$ cat src/rtl/nic8_pkg.sv
`default_nettype none
// +----------------------------------------------------------------------------+
// | nic8_pkg : shared constants, fetch FSM states and IR field layout          |
// | Revision : 1.0                                                             |
// +----------------------------------------------------------------------------+
package nic8_pkg;

  localparam logic [7:0] c_nop_ir = 8'h00;

  typedef enum logic [1:0] {
    RUN    = 2'd0,
    HALTED = 2'd1,
    STEP   = 2'd2,
    ACK    = 2'd3
  } fetch_state_e;

  typedef struct packed {
    logic       b7;
    logic [2:0] dest;
    logic       b3;
    logic [2:0] source;
  } ir_fields_t;

endpackage
`default_nettype wire

$ cat src/rtl/fetch_sequencer_if.sv
`default_nettype none
// +----------------------------------------------------------------------------+
// | fetch_sequencer_if : ROM/bus/decode feedback and front-panel handshake     |
// | Revision : 1.0                                                             |
// +----------------------------------------------------------------------------+
interface fetch_sequencer_if #(
  parameter int CNT_W = 16
);
  logic [7:0]       romData;
  logic [7:0]       dbus;
  logic             denyFetch;
  logic             doJumpBar;
  logic             run;
  logic             stepReq;
  logic [7:0]       pc;
  logic [7:0]       ir;
  logic             exec;
  logic             bubble;
  logic             stepAck;
  logic [CNT_W-1:0] insnCount;

  modport master (
    input  romData, dbus, denyFetch, doJumpBar, run, stepReq,
    output pc, ir, exec, bubble, stepAck, insnCount
  );

  modport slave (
    output romData, dbus, denyFetch, doJumpBar, run, stepReq,
    input  pc, ir, exec, bubble, stepAck, insnCount
  );
endinterface
`default_nettype wire

$ cat src/rtl/step_handshake.sv
`default_nettype none
// +----------------------------------------------------------------------------+
// | step_handshake : run/halt/single-step FSM producing exec and stepAck       |
// | Revision : 1.0                                                             |
// +----------------------------------------------------------------------------+
module step_handshake
  import nic8_pkg::*;
(
  input  logic clk,
  input  logic resetBar,
  input  logic run,
  input  logic stepReq,
  output logic exec,
  output logic stepAck
);

  fetch_state_e r_state;
  fetch_state_e w_next;
  logic         r_ack;

  always_ff @(posedge clk) begin
    if (!resetBar) begin
      r_state <= run ? RUN : HALTED;
      r_ack   <= 1'b0;
    end else begin
      r_state <= w_next;
      r_ack   <= (w_next == ACK);
    end
  end

  // exec depends on state alone so the datapath never sees a combinational path from inputs
  always_comb begin
    w_next = r_state;
    exec   = 1'b0;
    case (r_state)
      RUN: begin
        exec = 1'b1;
        if (!run) w_next = HALTED;
      end
      HALTED: begin
        if (run)                    w_next = RUN;
        else if (stepReq && !r_ack) w_next = STEP;
      end
      STEP: begin
        exec   = 1'b1;
        w_next = ACK;
      end
      ACK: begin
        if (!stepReq) w_next = run ? RUN : HALTED;
      end
      default: w_next = HALTED;
    endcase
  end

  assign stepAck = r_ack;

endmodule
`default_nettype wire

$ cat src/rtl/fetch_sequencer.sv
`default_nettype none
// +----------------------------------------------------------------------------+
// | fetch_sequencer : PC / IR / retired-count datapath with bubble insertion   |
// | Revision : 1.0                                                             |
// +----------------------------------------------------------------------------+
module fetch_sequencer
  import nic8_pkg::*;
#(
  parameter logic [7:0] NOP_IR = c_nop_ir,
  parameter int         CNT_W  = 16
) (
  input  logic               clk,
  input  logic               resetBar,
  fetch_sequencer_if.master  bus
);

  logic [7:0]       r_pc;
  logic [7:0]       r_ir;
  logic             r_bubble;
  logic [CNT_W-1:0] r_cnt;
  logic             w_exec;
  logic             w_step_ack;

  step_handshake u_step (
    .clk      (clk),
    .resetBar (resetBar),
    .run      (bus.run),
    .stepReq  (bus.stepReq),
    .exec     (w_exec),
    .stepAck  (w_step_ack)
  );

  // The count reflects the instruction leaving ir, so a bubble retiring never bumps it
  always_ff @(posedge clk) begin
    if (!resetBar) begin
      r_pc     <= 8'h00;
      r_ir     <= NOP_IR;
      r_bubble <= 1'b1;
      r_cnt    <= '0;
    end else if (w_exec) begin
      if (!r_bubble) r_cnt <= r_cnt + CNT_W'(1);
      if (!bus.doJumpBar) begin
        r_pc     <= bus.dbus;
        r_ir     <= NOP_IR;
        r_bubble <= 1'b1;
      end else if (bus.denyFetch) begin
        r_pc     <= r_pc + 8'd1;
        r_ir     <= NOP_IR;
        r_bubble <= 1'b1;
      end else begin
        r_pc     <= r_pc + 8'd1;
        r_ir     <= bus.romData;
        r_bubble <= 1'b0;
      end
    end
  end

  assign bus.pc        = r_pc;
  assign bus.ir        = r_ir;
  assign bus.bubble    = r_bubble;
  assign bus.exec      = w_exec;
  assign bus.stepAck   = w_step_ack;
  assign bus.insnCount = r_cnt;

endmodule
`default_nettype wire
$ cat src/flat_wrapper.sv
// flat-port wrapper written by rule: the top's interface ports become plain ports
module fetch_sequencer_flat import nic8_pkg::*;
#(
  parameter logic [7:0] NOP_IR = c_nop_ir,
  parameter int         CNT_W  = 16
)
  (clk, resetBar, bus_romData, bus_dbus, bus_denyFetch, bus_doJumpBar, bus_run, bus_stepReq, bus_pc, bus_ir, bus_exec, bus_bubble, bus_stepAck, bus_insnCount);
  fetch_sequencer_if #(.CNT_W(CNT_W)) bus_i ();
  input  logic clk;
  input  logic resetBar;
  input wire logic [$bits(bus_i.romData)-1:0] bus_romData;
  input wire logic [$bits(bus_i.dbus)-1:0] bus_dbus;
  input wire logic [$bits(bus_i.denyFetch)-1:0] bus_denyFetch;
  input wire logic [$bits(bus_i.doJumpBar)-1:0] bus_doJumpBar;
  input wire logic [$bits(bus_i.run)-1:0] bus_run;
  input wire logic [$bits(bus_i.stepReq)-1:0] bus_stepReq;
  output wire logic [$bits(bus_i.pc)-1:0] bus_pc;
  output wire logic [$bits(bus_i.ir)-1:0] bus_ir;
  output wire logic [$bits(bus_i.exec)-1:0] bus_exec;
  output wire logic [$bits(bus_i.bubble)-1:0] bus_bubble;
  output wire logic [$bits(bus_i.stepAck)-1:0] bus_stepAck;
  output wire logic [$bits(bus_i.insnCount)-1:0] bus_insnCount;
  assign bus_i.romData = bus_romData;
  assign bus_i.dbus = bus_dbus;
  assign bus_i.denyFetch = bus_denyFetch;
  assign bus_i.doJumpBar = bus_doJumpBar;
  assign bus_i.run = bus_run;
  assign bus_i.stepReq = bus_stepReq;
  assign bus_pc = bus_i.pc;
  assign bus_ir = bus_i.ir;
  assign bus_exec = bus_i.exec;
  assign bus_bubble = bus_i.bubble;
  assign bus_stepAck = bus_i.stepAck;
  assign bus_insnCount = bus_i.insnCount;
  fetch_sequencer #(.NOP_IR(NOP_IR), .CNT_W(CNT_W)) u_core (.clk(clk), .resetBar(resetBar), .bus(bus_i));
endmodule
$ cat config.mk
export PLATFORM = ihp-sg13g2
export DESIGN_NAME = fetch_sequencer_flat
export DESIGN_NICKNAME = d
export VERILOG_FILES = /design/src/rtl/nic8_pkg.sv /design/src/rtl/fetch_sequencer_if.sv /design/src/rtl/step_handshake.sv /design/src/rtl/fetch_sequencer.sv /design/src/flat_wrapper.sv
export SDC_FILE = /design/constraint.sdc
export NUM_CORES = 1
export LEC_CHECK = 0
export BUFFER_PORTS_ARGS = -buffer_cell sg13g2_buf_2
export CORE_ASPECT_RATIO = 0.6
export CORE_MARGIN = 24
export CORE_UTILIZATION = 41
export CTS_BUF_LIST = sg13g2_buf_2 sg13g2_buf_4 sg13g2_buf_8
export DETAILED_ROUTE_END_ITERATION = 10
export PLACE_DENSITY = 0.77
export SETUP_SLACK_MARGIN = 0.3
export SYNTH_ARGS = -nofsm -noshare
export SYNTH_HDL_FRONTEND = slang
export SYNTH_SLANG_ARGS = --single-unit
$ cat constraint.sdc
create_clock -name clk -period 1.34 [get_ports clk]
set_clock_uncertainty 0.05 [all_clocks]
set_input_delay 0.067 -clock clk [delete_from_list [all_inputs] [get_ports clk]]
set_output_delay 0.067 -clock clk [all_outputs]
set_load 0.03 [all_outputs]
==> impl_metrics.ini <==
[status]
status = finished clean

[floorplan]
std_cell_rows = 17
die_w_um = 164
num_io_pins = 57
dieHeight_um = 118
dieArea_mm2 = 0.0193
coreArea_mm2 = 0.00746
start_util = 0.445
nWellTaps = 0

[worst_setup_path]
r2r_start = u_core.bus.insnCount[5]$_SDFFE_PN0P_
cp-end-kind = flop
crit_end = u_core.bus.insnCount[12]$_SDFFE_PN0P_
start_kind = flop
crit_fanout = 4
arrival_ps = 1130
crit_start = u_core.bus.insnCount[5]$_SDFFE_PN0P_
rrSetupSlack_ps = 260
r2r-end = u_core.bus.insnCount[12]$_SDFFE_PN0P_
crit_required_ps = 1390
reg2reg_depth = 5
crit_type = reg -> reg

[sta]
rsz0062_at_grt = true
worst_slew_pin_slew_ps = 183
final_max_slew_viol_count = 0
finalHoldViolations = 0
tns_ps = 0
drv_fanout = 0
setup_viol = 0
slew_headroom = 0.927
min_period_over_period = 0.804
max_freq_mhz = 929
finalCriticalPeriod_ps = 1080

[cells_and_area]
layout_common_cells = 62 x buf_2, 36 x tiehi, 26 x nor2_1, 26 x buf_1, 25 x dfrbpq_1
fillCellCount = 408
antenna_cells = 0
final_nets = 354
drive_gt1_frac = 0.279
final_common_cell = buf_2
utilization = 0.627
syn_to_final_growth_pct = 41.0

[route]
drtIter0Drc = 101
route.top_layer_used = Metal4
dr_total_vias = 1783
drc_errors = 0
wl_per_cell_um = 23.6
wl_metal4_um = 176
wl_metal3_um = 3710
ant_nets = 0
vias_per_cell = 5.29
drt_wl_total_um = 7960
wl_metal2_um = 4080
first_pass_iters = 4

[synth]
yosys.area_share.simple = 0.237
avgSynthCellArea_um2 = 16.9
syn_area_mm2 = 0.00332
synth_comb_area_leader = simple AND/OR/NAND/NOR gates
synth-seq-cells = 36
yosys_warnings = 1
synth_compound_area_frac = 0.130
syn_inst = 196
yosys.area_share.xor_xnor = 0.0393
ys_types = 27
synthMuxAreaShare = 0.0218
synth-seq-area-share = 0.531

[clocking]
cts_inserted_buffers = 9
clk_latency_ps = 230
path_clk_slew_ps = 50
cts_root_buf = buf_4
cts_sinks = 36
clk_path_buf_depth = 2
h-tree-depth = 3
cts_tree = built

[global_route]
antenna_found_initial = 0
grt_first_pass_wirelength_um = 12100
grt.total_usage = 0.0571
grt_overflow = 0
first_global_vias = 1809
grt_max_degree = 9

[flow_run]
cap_violations = 0

[placement]
gp_congestion = 0.498
dp_hpwl_um = 6060
io_buffers = 56

[hold_path]
min_from = bus_dbus[0]
hold_class = in -> reg

[power]
powerDensity_mw_per_mm2 = 489
leakagePower_uw = 0.196
peakVddDrop_v = 0.0101
power_uw = 2290
## critical path: stages, from the launching register on
cell	delay, ps
dfrbpq_2	190
nand4_1	150
buf_2	120
or4_1	220
or3_1	150
a21oi_1	80
## cell usage after synthesis
library cell | instances | area share
nor2_1 | 27 | 0.059
nor3_1 | 1 | 0.0027
nor4_1 | 2 | 0.0066
xor2_1 | 3 | 0.013
buf_8 | 1 | 0.0071
buf_4 | 1 | 0.0044
or2_1 | 5 | 0.014
a21oi_1 | 16 | 0.044
mux2_1 | 4 | 0.022
or4_1 | 4 | 0.017
inv_1 | 6 | 0.0098
nand2_1 | 8 | 0.017
nor3_2 | 1 | 0.0049
or3_1 | 5 | 0.019
and2_1 | 4 | 0.011
nand2b_1 | 2 | 0.0055
and4_1 | 1 | 0.0044
tiehi | 1 | 0.0022
nor2b_1 | 6 | 0.016
dfrbpq_1 | 36 | 0.53
o21ai_1 | 15 | 0.041
nand4_1 | 9 | 0.029
buf_1 | 8 | 0.017
nand3_1 | 9 | 0.025
xnor2_1 | 6 | 0.026
a22oi_1 | 14 | 0.046
nand2b_2 | 1 | 0.0044
## cells by family after synthesis
logic type             after synthesis
XOR/XNOR                             9
buffers and inverters               16
AO/OA/AOI/OAI                       45
flip-flops                          36
multiplexers                         4
AND/OR/NAND/NOR                     85
other                                1
## cell type report
type | instances | area, um2 | area share
Clock buffer | 12 | 158 | 0.0337
Clock inverter | 4 | 21.8 | 0.00465
Inverter | 6 | 34.5 | 0.00736
Multi-Input combinational cell | 143 | 1450 | 0.310
Sequential cell | 36 | 1780 | 0.381
Tie cell | 36 | 261 | 0.0558
Timing Repair Buffer | 100 | 971 | 0.207
## through the flow
stage	worst slack, ps	instance area, um2	hold slack, ps	instances
after floorplan	236	3600	85.9	231
after global placement	168	4110	170	291
after detailed placement	79.3	4110	172	291
after CTS	260	4550	0.671	327
after global routing	200	4680	1.70	337
final	263	4680	9.37	337
## registers in the layout (all words and copies together) (netlist names)
| name | cells |
|---|---|
| u_core.bus.bubble | 1 |
| u_core.bus.insnCount | 16 |
| u_core.bus.ir | 8 |
| u_core.bus.pc | 8 |
| u_core.u_step.r_state | 2 |
| u_core.u_step.stepAck | 1 |
## layer usage
layer   vias up  track usage
Metal5        -            0
Metal4        0            0
Metal3       37       0.0943
Metal2      780        0.139
Metal1      966            -
## report_power, final
group	switching [uW]	internal (uW)
Sequential	23.3	1490
Combinational	123	96.7
Clock	254	297
## how the worst min path moves through the flow
stage | to | slack [ps] | cells after the start
after CTS | u_core.bus.pc[0]$_SDFFE_PN0P_ | 0.7 | 3
after detailed placement | u_core.u_step.r_state[0]$_DFF_P_ | 170 | 2
after global placement | u_core.u_step.r_state[0]$_DFF_P_ | 170 | 2
after global routing | u_core.bus.pc[0]$_SDFFE_PN0P_ | 2 | 3
after floorplan | u_core.u_step.r_state[0]$_DFF_P_ | 90 | 1
final | u_core.bus.pc[0]$_SDFFE_PN0P_ | 9 | 3
## timing repair
| action | in CTS | in global routing |
|---|---|---|
| endpoints found under the setup margin | 22 | 22 |
| resized for setup | 9 | 9 |
| setup buffers | 9 | 10 |
| hold endpoints to repair | 12 | 0 |
| hold buffers | 11 | 0 |
| pin swaps | 6 | 5 |
(Power assumes the default switching activity.)
